--- src/rtl/push_stack_pkg.sv ---
// Shared constants and op encoding for the operand stack and the ALU control decoder.
// Optional next-on-stack/swap support is selected elsewhere with PUSH_STACK_NOS_EN.
package push_stack_pkg;

  localparam int unsigned DefWidth = 4;
  localparam int unsigned DefDepth = 8;

  // Encoding is {push, pop}, so a concatenation of the two strobes casts directly.
  typedef enum logic [1:0] {
    OpNop     = 2'b00,
    OpPop     = 2'b01,
    OpPush    = 2'b10,
    OpReplace = 2'b11
  } op_e;

  function automatic int unsigned count_width(input int unsigned depth);
    return $clog2(depth + 1);
  endfunction

  function automatic int unsigned addr_width(input int unsigned depth);
    return (depth < 2) ? 1 : $clog2(depth);
  endfunction

endpackage

--- src/rtl/push_stack_mem.sv ---
// DEPTH x WIDTH register array: one synchronous write port plus combinational top read.
// With PUSH_STACK_NOS_EN it also reads next-on-stack and can exchange the top two entries.
module push_stack_mem
  import push_stack_pkg::*;
#(
  parameter int unsigned WIDTH = DefWidth,
  parameter int unsigned DEPTH = DefDepth,
  parameter int unsigned AW    = addr_width(DEPTH)
) (
  input  logic             clk_i,
  input  logic             we_i,
  input  logic [AW-1:0]    waddr_i,
  input  logic [WIDTH-1:0] wdata_i,
  input  logic [AW-1:0]    top_idx_i,
`ifdef PUSH_STACK_NOS_EN
  input  logic             swap_i,
  output logic [WIDTH-1:0] nos_o,
`endif
  output logic [WIDTH-1:0] top_o
);

  logic [WIDTH-1:0] mem_q [DEPTH];

`ifdef PUSH_STACK_NOS_EN
  logic [AW-1:0] nos_idx;
  assign nos_idx = top_idx_i - AW'(1);
  assign nos_o   = mem_q[nos_idx];

  // A write and a swap are never requested together; the write wins if they were.
  always_ff @(posedge clk_i) begin
    if (we_i) begin
      mem_q[waddr_i] <= wdata_i;
    end else if (swap_i) begin
      mem_q[top_idx_i] <= mem_q[nos_idx];
      mem_q[nos_idx]   <= mem_q[top_idx_i];
    end
  end
`else
  always_ff @(posedge clk_i) begin
    if (we_i) begin
      mem_q[waddr_i] <= wdata_i;
    end
  end
`endif

  assign top_o = mem_q[top_idx_i];

endmodule

--- src/rtl/push_stack.sv ---
// LIFO operand stack with occupancy, full/empty status and sticky overflow/underflow flags.
// Define PUSH_STACK_NOS_EN to add the NOS output and SWAP input.
module push_stack
  import push_stack_pkg::*;
#(
  parameter int unsigned WIDTH = DefWidth,
  parameter int unsigned DEPTH = DefDepth,
  parameter int unsigned CW    = count_width(DEPTH)
) (
  input  logic             clk_i,
  input  logic             rst_i,
  input  logic             push_i,
  input  logic             pop_i,
  input  logic [WIDTH-1:0] din_i,
`ifdef PUSH_STACK_NOS_EN
  input  logic             swap_i,
  output logic [WIDTH-1:0] nos_o,
`endif
  output logic [WIDTH-1:0] dout_o,
  output logic             empty_o,
  output logic             full_o,
  output logic [CW-1:0]    count_o,
  output logic             ovf_o,
  output logic             unf_o
);

  localparam int unsigned AW = addr_width(DEPTH);

  logic [CW-1:0]    count_q, count_d;
  logic             ovf_q, ovf_d;
  logic             unf_q, unf_d;
  logic             we;
  logic [AW-1:0]    waddr;
  logic [AW-1:0]    top_idx;
  logic [WIDTH-1:0] top_rd;
  logic             empty, full;
  op_e              op;

  assign empty   = (count_q == '0);
  assign full    = (count_q == CW'(DEPTH));
  // Garbage when empty; every consumer is gated by empty.
  assign top_idx = AW'(count_q - CW'(1));
  assign op      = op_e'({push_i, pop_i});

  always_comb begin
    count_d = count_q;
    ovf_d   = ovf_q;
    unf_d   = unf_q;
    we      = 1'b0;
    waddr   = top_idx;
    unique case (op)
      OpPush: begin
        if (full) begin
          ovf_d = 1'b1;
        end else begin
          we      = 1'b1;
          waddr   = AW'(count_q);
          count_d = count_q + CW'(1);
        end
      end
      OpPop: begin
        if (empty) begin
          unf_d = 1'b1;
        end else begin
          count_d = count_q - CW'(1);
        end
      end
      OpReplace: begin
        we = 1'b1;
        // Replace on an empty stack degenerates to a plain push into slot 0.
        if (empty) begin
          waddr   = '0;
          count_d = CW'(1);
        end
      end
      default: ;
    endcase
  end

  always_ff @(posedge clk_i) begin
    if (rst_i) begin
      count_q <= '0;
      ovf_q   <= 1'b0;
      unf_q   <= 1'b0;
    end else begin
      count_q <= count_d;
      ovf_q   <= ovf_d;
      unf_q   <= unf_d;
    end
  end

`ifdef PUSH_STACK_NOS_EN
  logic             swap_en;
  logic [WIDTH-1:0] nos_rd;

  assign swap_en = swap_i && (op == OpNop) && (count_q >= CW'(2)) && !rst_i;
  assign nos_o   = (count_q >= CW'(2)) ? nos_rd : '0;
`endif

  push_stack_mem #(
    .WIDTH (WIDTH),
    .DEPTH (DEPTH),
    .AW    (AW)
  ) u_mem (
    .clk_i     (clk_i),
    .we_i      (we && !rst_i),
    .waddr_i   (waddr),
    .wdata_i   (din_i),
    .top_idx_i (top_idx),
`ifdef PUSH_STACK_NOS_EN
    .swap_i    (swap_en),
    .nos_o     (nos_rd),
`endif
    .top_o     (top_rd)
  );

  assign dout_o  = empty ? '0 : top_rd;
  assign empty_o = empty;
  assign full_o  = full;
  assign count_o = count_q;
  assign ovf_o   = ovf_q;
  assign unf_o   = unf_q;

endmodule
--- config.mk ---
export PLATFORM = ihp-sg13g2
export DESIGN_NAME = push_stack
export DESIGN_NICKNAME = d
export VERILOG_FILES = /design/src/rtl/push_stack_pkg.sv /design/src/rtl/push_stack_mem.sv /design/src/rtl/push_stack.sv
export SDC_FILE = /design/constraint.sdc
export NUM_CORES = 1
export LEC_CHECK = 0
export BUFFER_PORTS_ARGS = -buffer_cell sg13g2_buf_2
export CAP_MARGIN = 10
export CORE_MARGIN = 18
export CORE_UTILIZATION = 60
export DETAILED_ROUTE_END_ITERATION = 8
export HOLD_SLACK_MARGIN = 0.02
export PLACE_DENSITY = 0.91
export SYNTH_ARGS = -nofsm -noshare
export SYNTH_HDL_FRONTEND = slang
export SYNTH_SLANG_ARGS = --single-unit
--- constraint.sdc ---
create_clock -name clk_i -period 3.95 [get_ports clk_i]
set_input_delay 0.1975 -clock clk_i [delete_from_list [all_inputs] [get_ports clk_i]]
set_output_delay 0.1975 -clock clk_i [all_outputs]
set_load 0.03 [all_outputs]
==> summary.md, run 1 <==
| Metric | Value |
|---|---|
| Worst max-slew margin expressed relative to the limit | `83.7%` |
| Multiplexer share of the synthesized area | `23.7%` |
| Source-to-sink clock delay at the later pin of the worst-skew pair | `0.22 ns` |
| Initial core utilization | `62.3%` |
| Dominant combinational cell family by area after synthesis | `multiplexers` |
| Run status | `finished, final reports clean` |
| Final HPWL DP | `4580 um` |
| Wire length on Metal4 | `117 um` |
| Post-layout min period | `1.80 ns` |
| Die height | `114 um` |
| Iteration-0 DRC Markers | `130` |
| Number of placement rows | `20` |
| TAP cells | `0` |
| Setup crit start kind | `flip-flop` |
| Clock sinks | `38` |
| Average cell area after synthesis | `20.6 um^2` |
| Final instance area | `0.00423 mm^2` |
| Cell type with the largest total area after synthesis | `dfrbpq_1` |
| Yosys Warn Count | `1` |
| Clock-pin transition on the worst setup and hold timing paths | `0.04 ns` |
| Top-count cell post-synth | `dfrbpq_1` |
| Number of levels in the clock H-tree | `3` |
| Top-level I/O count | `20` |
| RSZ-0062 raised after global routing | `false` |
| Ranking of synthesized cells by instance count | `dfrbpq_1, mux2_1, a21oi_1` |
| Type of the setup path with the least slack | `reg2out` |
| Worst-path fanout max | `8` |
| Cells taking the most area after synthesis | `dfrbpq_1, mux2_1, mux4_1` |
| Routed Metal2 length | `3370 um` |
| Vias in the first global route | `1493` |
| Clock buffers created by TritonCTS | `9` |
| Number of buffers inserted by hold repair at cts | `0` |
| Sum of negative setup slack | `0 ns` |
| Quantity of gates resized following cts | `0` |
| Total Routing Usage GR | `6.80%` |
| Worst slack at placement | `2.41 ns` |
| Worst hold path type | `in2reg` |
| Proportion of power drawn by the clock network | `15.7%` |
| Max-slew violations | `0` |
| Total iterations of the first detailed-routing run | `4` |
| Post-synthesis sequential area ratio | `51.2%` |
| Fraction of power spent switching nets | `19.9%` |
| Final worst path period share | `45.6%` |
| Number of cells produced by synthesis | `177` |
| Number of max-fanout violations in the final report | `0` |
| Overall overflow remaining after global route | `0` |
| Xor and xnor fraction of the mapped netlist area | `1.20%` |
| Total of buffers placed on input and output ports | `19` |
| Fin util | `72.3%` |
| Count of max-cap constraint violations | `0` |
| Leakage power | `127 nW` |
| Antenna cells | `0` |
| Final hold viol count | `0` |
| Endpoint arrival time on the critical path | `1.60 ns` |
| Setup WS post-layout | `2.15 ns` |
| CTS max path bufs | `2` |
| WP data required | `3.75 ns` |
| Origin of the critical flop-to-flop path | `count_o[1]` |
| Bufs and invs on worst path | `3` |
| Kind of end point of the critical path | `primary output` |
| Power density normalized to cell area | `257 mW/mm^2` |
| Core ar. | `0.00584 mm^2` |
| Cell-internal power | `0.000870 W` |
| Worst slack on hold paths | `0.147 ns` |
| Count of cell types in the netlist | `26` |
| Count of buffers added by post-CTS timing repair for setup | `0` |
| Basic-gate share of the synthesized area counting and, or, nand and nor cells | `11.8%` |
| TritonCTS clock tree | `done` |
| Critical path launch point | `count_o[1]` |
| Share of the synthesized area in compound gates (AO/OA/AOI/OAI) | `9.17%` |
| Net Sw Power | `0.000216 W` |
| Die outline area | `0.0130 mm^2` |
| Total wire length after detailed routing | `5920 um` |
| Final weighted congestion in routability-driven placement | `0.436` |
| First-pass GRT wire length | `9430 um` |
| Metal3 Routed Length | `2430 um` |
| Final setup skew | `0.00785 ns` |
| List of cells traversed by the critical path | `buf_1, buf_1, nor2_1, xnor2_1, nand2_1, a21oi_1, buf_2` |
| Cell with the largest stage delay on the worst path | `xnor2_1` |
| Critical Path Most Common Cell | `buf_1` |
| Maximum number of pins on one net before global-route repair | `9` |
| Count of nets left with antenna violations after detail routing | `0` |
| CP delay by family, top | `buffers and inverters` |
| Share of cells above drive strength 1 | `11.8%` |
| Total DRC errors in the routed layout | `0` |
| Number of synthesized register bits | `38` |
| Fill cell total of the finished layout | `248` |
| Cell at the root of the clock tree | `buf_4` |
| Max Freq | `555 MHz` |
| Area post-placement | `0.00408 mm^2` |
| Horiz. Die Dim | `114 um` |
| Overall via count from detail_route | `1453` |
| Proportion of power drawn by flip-flops and latches | `65.9%` |
| Part of the power in combinational logic | `18.5%` |
| Detailed-route vias per instance | `5.93` |
| DR WL/cell | `24.1 um` |
| Synth-to-layout area growth | `16.2%` |
| Hold wc startpoint | `rst_i` |
| Actual slew at the worst max-slew pin | `0.408 ns` |
| Synth top area share | `51.2%` |
| Total standard cell area after synthesis | `0.00364 mm^2` |
| Count of nets after finishing | `253` |
| Worst stage delay on the critical path | `0.30 ns` |
| Antenna violations before repair | `0` |
| IR drop worst, VDD | `2500 uV` |
| Most instantiated flip-flop cell in the synthesis netlist | `dfrbpq_1` |
| Final setup violation count | `0` |
-- power by group through the flow --
stage | combinational, W | sequential, W | clock [W]
6_report | 0.000201 | 0.000715 | 0.000170
5_1_grt | 0.000218 | 0.000725 | 0.000188
4_1_cts | 0.000200 | 0.000716 | 0.000174
3_5_place_dp | 0.000199 | 0.000722 | 0
3_3_place_gp | 0.000193 | 0.000718 | 0
2_1_floorplan | 0.000153 | 0.000709 | 0
-- per-stage QoR --
stage                     power [W]  instances
after global routing        0.00113        245
final                       0.00109        245
after detailed placement   0.000921        234
after floorplan            0.000862        214
after global placement     0.000911        234
after CTS                   0.00109        245
-- kinds of logic after synthesis --
kind of cell | count (synthesis)
other | 1
AO/OA/AOI/OAI | 31
multiplexers | 42
flip-flops | 38
buffers and inverters | 15
AND/OR/NAND/NOR | 47
XOR/XNOR | 3
-- final timing paths --
path | depth (start not counted) | slack (ns) | end
min reg2reg | 2 | 0.28 | ovf_o
min | 2 | 0.15 | count_o[3]
max reg2reg | 5 | 2.39 | u_mem.mem_q[0][3]
max | 7 | 2.15 | dout_o[2]
-- layer usage --
| layer | vias to the layer above | part of all wire [%] | track usage (%) |
|---|---|---|---|
| Metal5 | - | 0 | 0 |
| Metal1 | 775 | - | - |
| Metal4 | 0 | 2.0 | 0 |
| Metal2 | 646 | 57 | 18.2 |
| Metal3 | 32 | 41 | 9.96 |
-- state kept, by name (all words and copies together) (netlist names) --
register     count
count_o          4
unf_o            1
u_mem.mem_q     32
ovf_o            1
-- area by class of cell --
class	instances	area [um^2]	area share [%]
clock buffer	9	131	3.09
clock inverter	2	10.9	0.258
inverter	6	32.7	0.773
multi-input combinational	123	1670	39.5
sequential	38	1860	44.1
tie	38	276	6.53
timing repair buffer	29	245	5.80
-- cell usage in the layout, fill, tap and decap left out --
master     n
nor2b_1    5
nand2b_1   8
and2_1     3
nand3b_1   1
inv_1      8
buf_4      9
nand4_1    2
a21oi_1   10
or2_1      1
a21o_1     4
o21ai_1    8
xor2_1     1
nand3_1    5
buf_2     19
nand2_1    7
a221oi_1   6
xnor2_1    2
nor3_1     2
mux2_1    37
nor2_2     1
or4_1      4
a22oi_1    3
mux4_1     5
nor2_1     8
tiehi     38
buf_1     10
dfrbpq_1  38
No activity file was read; power rests on OpenSTA's default activity.
==> inputs of run 2 (changes only) <==
--- a/config.mk
+++ b/config.mk
@@ -8,10 +8,10 @@
 export BUFFER_PORTS_ARGS = -buffer_cell sg13g2_buf_2
 export CAP_MARGIN = 10
 export CORE_MARGIN = 18
-export CORE_UTILIZATION = 60
+export CORE_UTILIZATION = 53
 export DETAILED_ROUTE_END_ITERATION = 8
 export HOLD_SLACK_MARGIN = 0.02
-export PLACE_DENSITY = 0.91
+export PLACE_DENSITY = 0.85
 export SYNTH_ARGS = -nofsm -noshare
 export SYNTH_HDL_FRONTEND = slang
 export SYNTH_SLANG_ARGS = --single-unit
==> constraint.sdc (replaced) <==
create_clock -name clk_i -period 1.59 [get_ports clk_i]
set_input_delay 0.0795 -clock clk_i [delete_from_list [all_inputs] [get_ports clk_i]]
set_output_delay 0.0795 -clock clk_i [all_outputs]
set_load 0.03 [all_outputs]
==> run 2 against run 1 <==
  * Register-to-register slack lost 2.3 ns
  * Combinational power grew 150%
  * First-iteration DRC count shrank 18%
  * Hold slack lost 0.034 ns
  * Clock skew shrank 0.0013 ns
  * Critical path type is now reg2reg
==> summary.md, run 2 (synthesis gave the netlist of run 1 again) <==
| Metric | Value |
|---|---|
| Number of placement rows | `21` |
| Flip-flop count of the largest register after layout | `32` |
| Vias in the first global route | `1568` |
| RSZ-0062 raised after global routing | `false` |
| Number of levels in the clock H-tree | `3` |
| WP data required | `1.69 ns` |
| Count of max-cap constraint violations | `0` |
| Hold-critical path depth | `2` |
| Largest reg by FF count | `u_mem.mem_q` |
| Count of nets after finishing | `259` |
| Antenna violations before repair | `0` |
| TAP cells | `0` |
| Max-slew violations | `0` |
| Run status | `finished, final reports clean` |
| Actual slew at the worst max-slew pin | `0.350 ns` |
| Worst stage delay on the critical path | `0.29 ns` |
| IR drop worst, VDD | `6720 uV` |
| Origin of the critical flop-to-flop path | `count_o[2]` |
| Setup crit start kind | `flip-flop` |
| Number of max-fanout violations in the final report | `0` |
| Initial core utilization | `55.5%` |
| Die outline area | `0.0141 mm^2` |
| Top-level I/O count | `20` |
| Endpoint arrival time on the critical path | `1.57 ns` |
| Worst Hold End | `u_mem.mem_q[7][0]` |
| Iteration-0 DRC Markers | `106` |
| Net Sw Power | `0.000526 W` |
| First-pass GRT wire length | `9600 um` |
| Clock sinks | `38` |
| Clock-pin transition on the worst setup and hold timing paths | `0.04 ns` |
| Power density normalized to cell area | `629 mW/mm^2` |
| Endpoint of the most critical register-to-register path | `u_mem.mem_q[4][3]` |
| CTS max path bufs | `2` |
| Count of nets left with antenna violations after detail routing | `0` |
| Final weighted congestion in routability-driven placement | `0.449` |
| Final instance count without filler cells | `251` |
| Fraction of power spent switching nets | `19.5%` |
| List of cells traversed by the critical path | `nor2_2, mux2_1, o21ai_1, nand4_1, buf_1, mux2_1` |
| Post-layout min period | `1.47 ns` |
| Post-Place Cells | `237` |
| Cell-internal power | `0.00217 W` |
| Kind of end point of the critical path | `flip-flop` |
| Antenna cells | `0` |
| Final setup skew | `0.00655 ns` |
| Total wire length after detailed routing | `6010 um` |
| Worst max-slew margin expressed relative to the limit | `86.0%` |
| Type of the setup path with the least slack | `reg2reg` |
| Hold wc startpoint | `din_i[0]` |
| TritonCTS clock tree | `done` |
| Cell with the largest stage delay on the worst path | `o21ai_1` |
| Part of the power in combinational logic | `18.4%` |
| Total iterations of the first detailed-routing run | `4` |
| Total of buffers placed on input and output ports | `19` |
| Final hold viol count | `0` |
| R2R setup slack | `0.12 ns` |
| Final HPWL DP | `4570 um` |
| Share of cells above drive strength 1 | `12.4%` |
| DR WL/cell | `23.9 um` |
| Maximum number of pins on one net before global-route repair | `9` |
| Worst-path fanout max | `8` |
| Horiz. Die Dim | `119 um` |
| Cell at the root of the clock tree | `buf_4` |
| Worst reg2reg path depth | `6` |
| Total Routing Usage GR | `6.18%` |
| Final worst path period share | `92.6%` |
| Proportion of power drawn by the clock network | `15.8%` |
| Leakage power | `165 nW` |
| Sum of negative setup slack | `0 ns` |
| Detailed-route vias per instance | `5.92` |
| Worst hold path type | `in2reg` |
| Overall via count from detail_route | `1485` |
| Clock buffers created by TritonCTS | `9` |
| Overall overflow remaining after global route | `0` |
| Proportion of power drawn by flip-flops and latches | `65.8%` |
| Max Freq | `679 MHz` |
| Die height | `119 um` |
| Source-to-sink clock delay at the later pin of the worst-skew pair | `0.22 ns` |
| Synth-to-layout area growth | `17.7%` |
| Total DRC errors in the routed layout | `0` |
| Critical Path Most Common Cell | `mux2_1` |
| Final setup violation count | `0` |
| Commonest non-fill, non-tap cells in the layout | `dfrbpq_1, tiehi, mux2_1` |
| Core ar. | `0.00655 mm^2` |
-- run 2: changes by cell type in the layout (fill, tap and decap cells not counted) --
cell           change
buf_1              +3
buf_2              +2
dlygate4sd3_1      +1
-- run 2: worst max-delay path by stage --
stage                    start           endpoint  slack [ns]  cells past startpoint
floorplan           count_o[1]          dout_o[1]        0.16                      5
global placement        push_i  u_mem.mem_q[5][0]        0.18                      6
detailed placement      push_i  u_mem.mem_q[5][0]        0.15                      6
CTS                 count_o[0]          dout_o[2]        0.07                      6
global route        count_o[2]  u_mem.mem_q[4][1]       0.003                      6
finish              count_o[2]  u_mem.mem_q[4][3]        0.12                      6
-- run 2: worst max-delay path, delay by kind of cell, from the launching register on --
kind | cells | cell delay [ns]
AOI/OAI and AO/OA | 1 | 0.29
buffers and inverters | 1 | 0.18
muxes | 2 | 0.34
and+or+nand+nor | 2 | 0.30
DFF | 1 | 0.23
-- run 2: area by class of cell --
cell class | instances | area (um^2)
Multi-Input combinational cell | 123 | 1670
Clock inverter | 2 | 10.9
Fill cell | 317 | 2270
Tie cell | 38 | 276
Timing Repair Buffer | 35 | 301
Inverter | 6 | 32.7
Clock buffer | 9 | 131
Sequential cell | 38 | 1860
-- run 2: per-layer routing --
metal | track usage (%) | routed length, um | vias up
Metal4 | 0.101 | 252 | 2
Metal5 | 0 | 19 | -
Metal3 | 9.54 | 2560 | 40
Metal2 | 15.9 | 3180 | 654
Metal1 | - | - | 789
-- run 2: stage by stage --
stage	setup WS [ns]	instance area (um^2)	hold slack, ns	power, W	util (%)
3_3_place_gp	0.176	4110	0.256	0.00227	62.7
6_report	0.117	4280	0.113	0.00270	65.3
3_5_place_dp	0.145	4110	0.253	0.00228	62.7
4_1_cts	0.0658	4260	0.104	0.00271	65.1
5_1_grt	0.00292	4280	0.0944	0.00282	65.3
2_1_floorplan	0.164	3910	0.132	0.00214	-
-- run 2: power groups by stage --
stage	logic [W]	registers (W)	clock network [W]
finish	0.000496	0.00177	0.000425
global route	0.000541	0.00180	0.000482
CTS	0.000490	0.00178	0.000439
detailed placement	0.000485	0.00180	0
global placement	0.000480	0.00179	0
floorplan	0.000380	0.00176	0
-- run 2: timing repair --
item,in CTS,in global routing
hold buffers,1,0
hold endpoints to repair,1,0
setup buffers,0,2
gates resized for setup,0,1
endpoints found under the setup margin,0,7
==> inputs of run 3 (changes only) <==
--- a/config.mk
+++ b/config.mk
@@ -8,10 +8,11 @@
 export BUFFER_PORTS_ARGS = -buffer_cell sg13g2_buf_2
 export CAP_MARGIN = 10
 export CORE_MARGIN = 18
-export CORE_UTILIZATION = 53
+export CORE_UTILIZATION = 54
+export CTS_BUF_LIST = sg13g2_buf_2 sg13g2_buf_4 sg13g2_buf_8
 export DETAILED_ROUTE_END_ITERATION = 8
 export HOLD_SLACK_MARGIN = 0.02
-export PLACE_DENSITY = 0.85
+export PLACE_DENSITY = 0.87
 export SYNTH_ARGS = -nofsm -noshare
 export SYNTH_HDL_FRONTEND = slang
 export SYNTH_SLANG_ARGS = --single-unit
==> run 3 against run 2 <==
  * Via count down 0.67%
  * Hold slack improved by 0.0053 ns
  * Global-route usage fell by 0.058 points
  * Clock skew is 0.00079 ns higher
  * Highest routed layer is now Metal4
  * Clock power decreased by 0.9%
  * Cell area decreased by 0.38%
  * Core utilization up 0.52 points
  * Count of clock-buffer cells in the layout unchanged
  * Register-to-register slack about the same
==> summary.md, run 3 (synthesis gave the netlist of run 1 again) <==
| Metric | Value |
|---|---|
| Detailed-route vias per instance | `5.92` |
| Count of nets left with antenna violations after detail routing | `0` |
| Worst slack at placement | `0.156 ns` |
| Final setup violation count | `0` |
| Power density normalized to cell area | `631 mW/mm^2` |
| WP data required | `1.69 ns` |
| Horiz. Die Dim | `118 um` |
| Total Routing Usage GR | `6.12%` |
| Final setup skew | `0.00735 ns` |
| Sequential cell area | `0.00186 mm^2` |
| Worst max-slew margin expressed relative to the limit | `87.2%` |
| Actual slew at the worst max-slew pin | `0.321 ns` |
| Die outline area | `0.0139 mm^2` |
| Proportion of power drawn by the clock network | `15.6%` |
| Clock-pin transition on the worst setup and hold timing paths | `0.04 ns` |
| Initial core utilization | `56.2%` |
| Final worst path period share | `92.1%` |
| Fraction of power spent switching nets | `19.6%` |
| Number of levels in the clock H-tree | `3` |
| Antenna cells | `0` |
| CTS max path bufs | `2` |
| Top-level I/O count | `20` |
| Flip-flop count of the largest register after layout | `32` |
| DR WL/cell | `23.2 um` |
| Endpoint arrival time on the critical path | `1.56 ns` |
| Overall via count from detail_route | `1475` |
| Total iterations of the first detailed-routing run | `4` |
| Core ar. | `0.00648 mm^2` |
| Cell at the root of the clock tree | `buf_4` |
| Sum of negative setup slack | `0 ns` |
| Kind of end point of the critical path | `flip-flop` |
| Share of cells above drive strength 1 | `12.0%` |
| Fill cell total of the finished layout | `309` |
| Commonest non-fill, non-tap cells in the layout | `dfrbpq_1, tiehi, mux2_1` |
| Clock sinks | `38` |
| Antenna violations before repair | `0` |
| Setup WS post-layout | `0.126 ns` |
| Count of buffers added by post-CTS timing repair for setup | `0` |
| Iteration-0 DRC Markers | `96` |
| Max Freq | `683 MHz` |
| Number of placement rows | `21` |
| Maximum number of pins on one net before global-route repair | `9` |
| Run status | `finished, final reports clean` |
| Source-to-sink clock delay at the later pin of the worst-skew pair | `0.22 ns` |
| Number of max-fanout violations in the final report | `0` |
| Type of the setup path with the least slack | `reg2reg` |
| Total wire length after detailed routing | `5790 um` |
| Multi-input gate area | `0.00167 mm^2` |
| Final instance area | `0.00427 mm^2` |
| Part of the power in combinational logic | `18.3%` |
| Area post-placement | `0.00411 mm^2` |
| Count of nets after finishing | `257` |
| Synth-to-layout area growth | `17.3%` |
| TritonCTS clock tree | `done` |
| Total DRC errors in the routed layout | `0` |
| Max-slew violations | `0` |
| Die height | `118 um` |
| Worst hold path type | `in2reg` |
| Final HPWL DP | `4390 um` |
| Final weighted congestion in routability-driven placement | `0.448` |
| TAP cells | `0` |
| RSZ-0062 raised after global routing | `false` |
| Setup crit start kind | `flip-flop` |
| Final hold viol count | `0` |
| Proportion of power drawn by flip-flops and latches | `66.1%` |
| Overall overflow remaining after global route | `0` |
| Worst-path fanout max | `8` |
| IR drop worst, VDD | `6280 uV` |
| Largest reg by FF count | `u_mem.mem_q` |
| Net Sw Power | `0.000527 W` |
| Clock buffers created by TritonCTS | `9` |
| Leakage power | `162 nW` |
| Post-layout min period | `1.46 ns` |
| Fin util | `65.9%` |
| Cell-internal power | `0.00216 W` |
| Count of max-cap constraint violations | `0` |
| Vias in the first global route | `1536` |
| First-pass GRT wire length | `9400 um` |
| Total of buffers placed on input and output ports | `19` |
-- run 3: area by class of cell --
type                       count  share of cell area, %
clock buffer                   9                   3.06
clock inverter                 2                  0.255
inverter                       6                  0.766
multi-input combinational    123                   39.1
sequential                    38                   43.6
tie                           38                   6.47
timing repair buffer          33                   6.68
-- run 3: what timing repair did --
action	in CTS	in global routing
endpoints found under the setup margin	0	1
endpoints found under the hold margin	1	0
hold buffers	1	0
gates resized for setup	0	1
-- run 3: final timing paths --
path / start / endpoint / slack [ns] / cells after the start
worst max-delay path: count_o[2] / u_mem.mem_q[2][2] / 0.13 / 6
worst min-delay path: din_i[0] / u_mem.mem_q[1][0] / 0.12 / 2
worst max register to register: count_o[2] / u_mem.mem_q[2][2] / 0.13 / 6
worst min register to register: unf_o / unf_o / 0.28 / 2
-- run 3: through the flow --
| stage | power, W | cells | hold slack, ns |
|---|---|---|---|
| 6_report | 0.00269 | 249 | 0.118 |
| 5_1_grt | 0.00281 | 249 | 0.101 |
| 4_1_cts | 0.00271 | 249 | 0.102 |
| 3_5_place_dp | 0.00228 | 237 | 0.255 |
| 3_3_place_gp | 0.00227 | 237 | 0.259 |
| 2_1_floorplan | 0.00214 | 214 | 0.132 |
-- run 3: layer usage --
layer / vias up / routed length (um) / global-route usage, %
Metal5: - / 0 / 0
Metal4: 0 / 149 / 0
Metal3: 28 / 2470 / 9.05
Metal2: 662 / 3170 / 16.4
Metal1: 785 / - / -
-- run 3: worst max-delay path, stage by stage (launching register included) --
cell and delay, ns:
dfrbpq_1 0.20, buf_1 0.16, inv_1 0.17, or4_1 0.22, a221oi_1 0.21, nand2_1 0.22, mux2_1 0.17
-- run 3: power by group through the flow --
stage          combinational (W)  sequential [W]  clock [W]
4_1_cts                 0.000492         0.00178   0.000433
5_1_grt                 0.000540         0.00180   0.000468
2_1_floorplan           0.000380         0.00176          0
3_3_place_gp            0.000479         0.00179          0
6_report                0.000493         0.00178   0.000421
3_5_place_dp            0.000486         0.00180          0
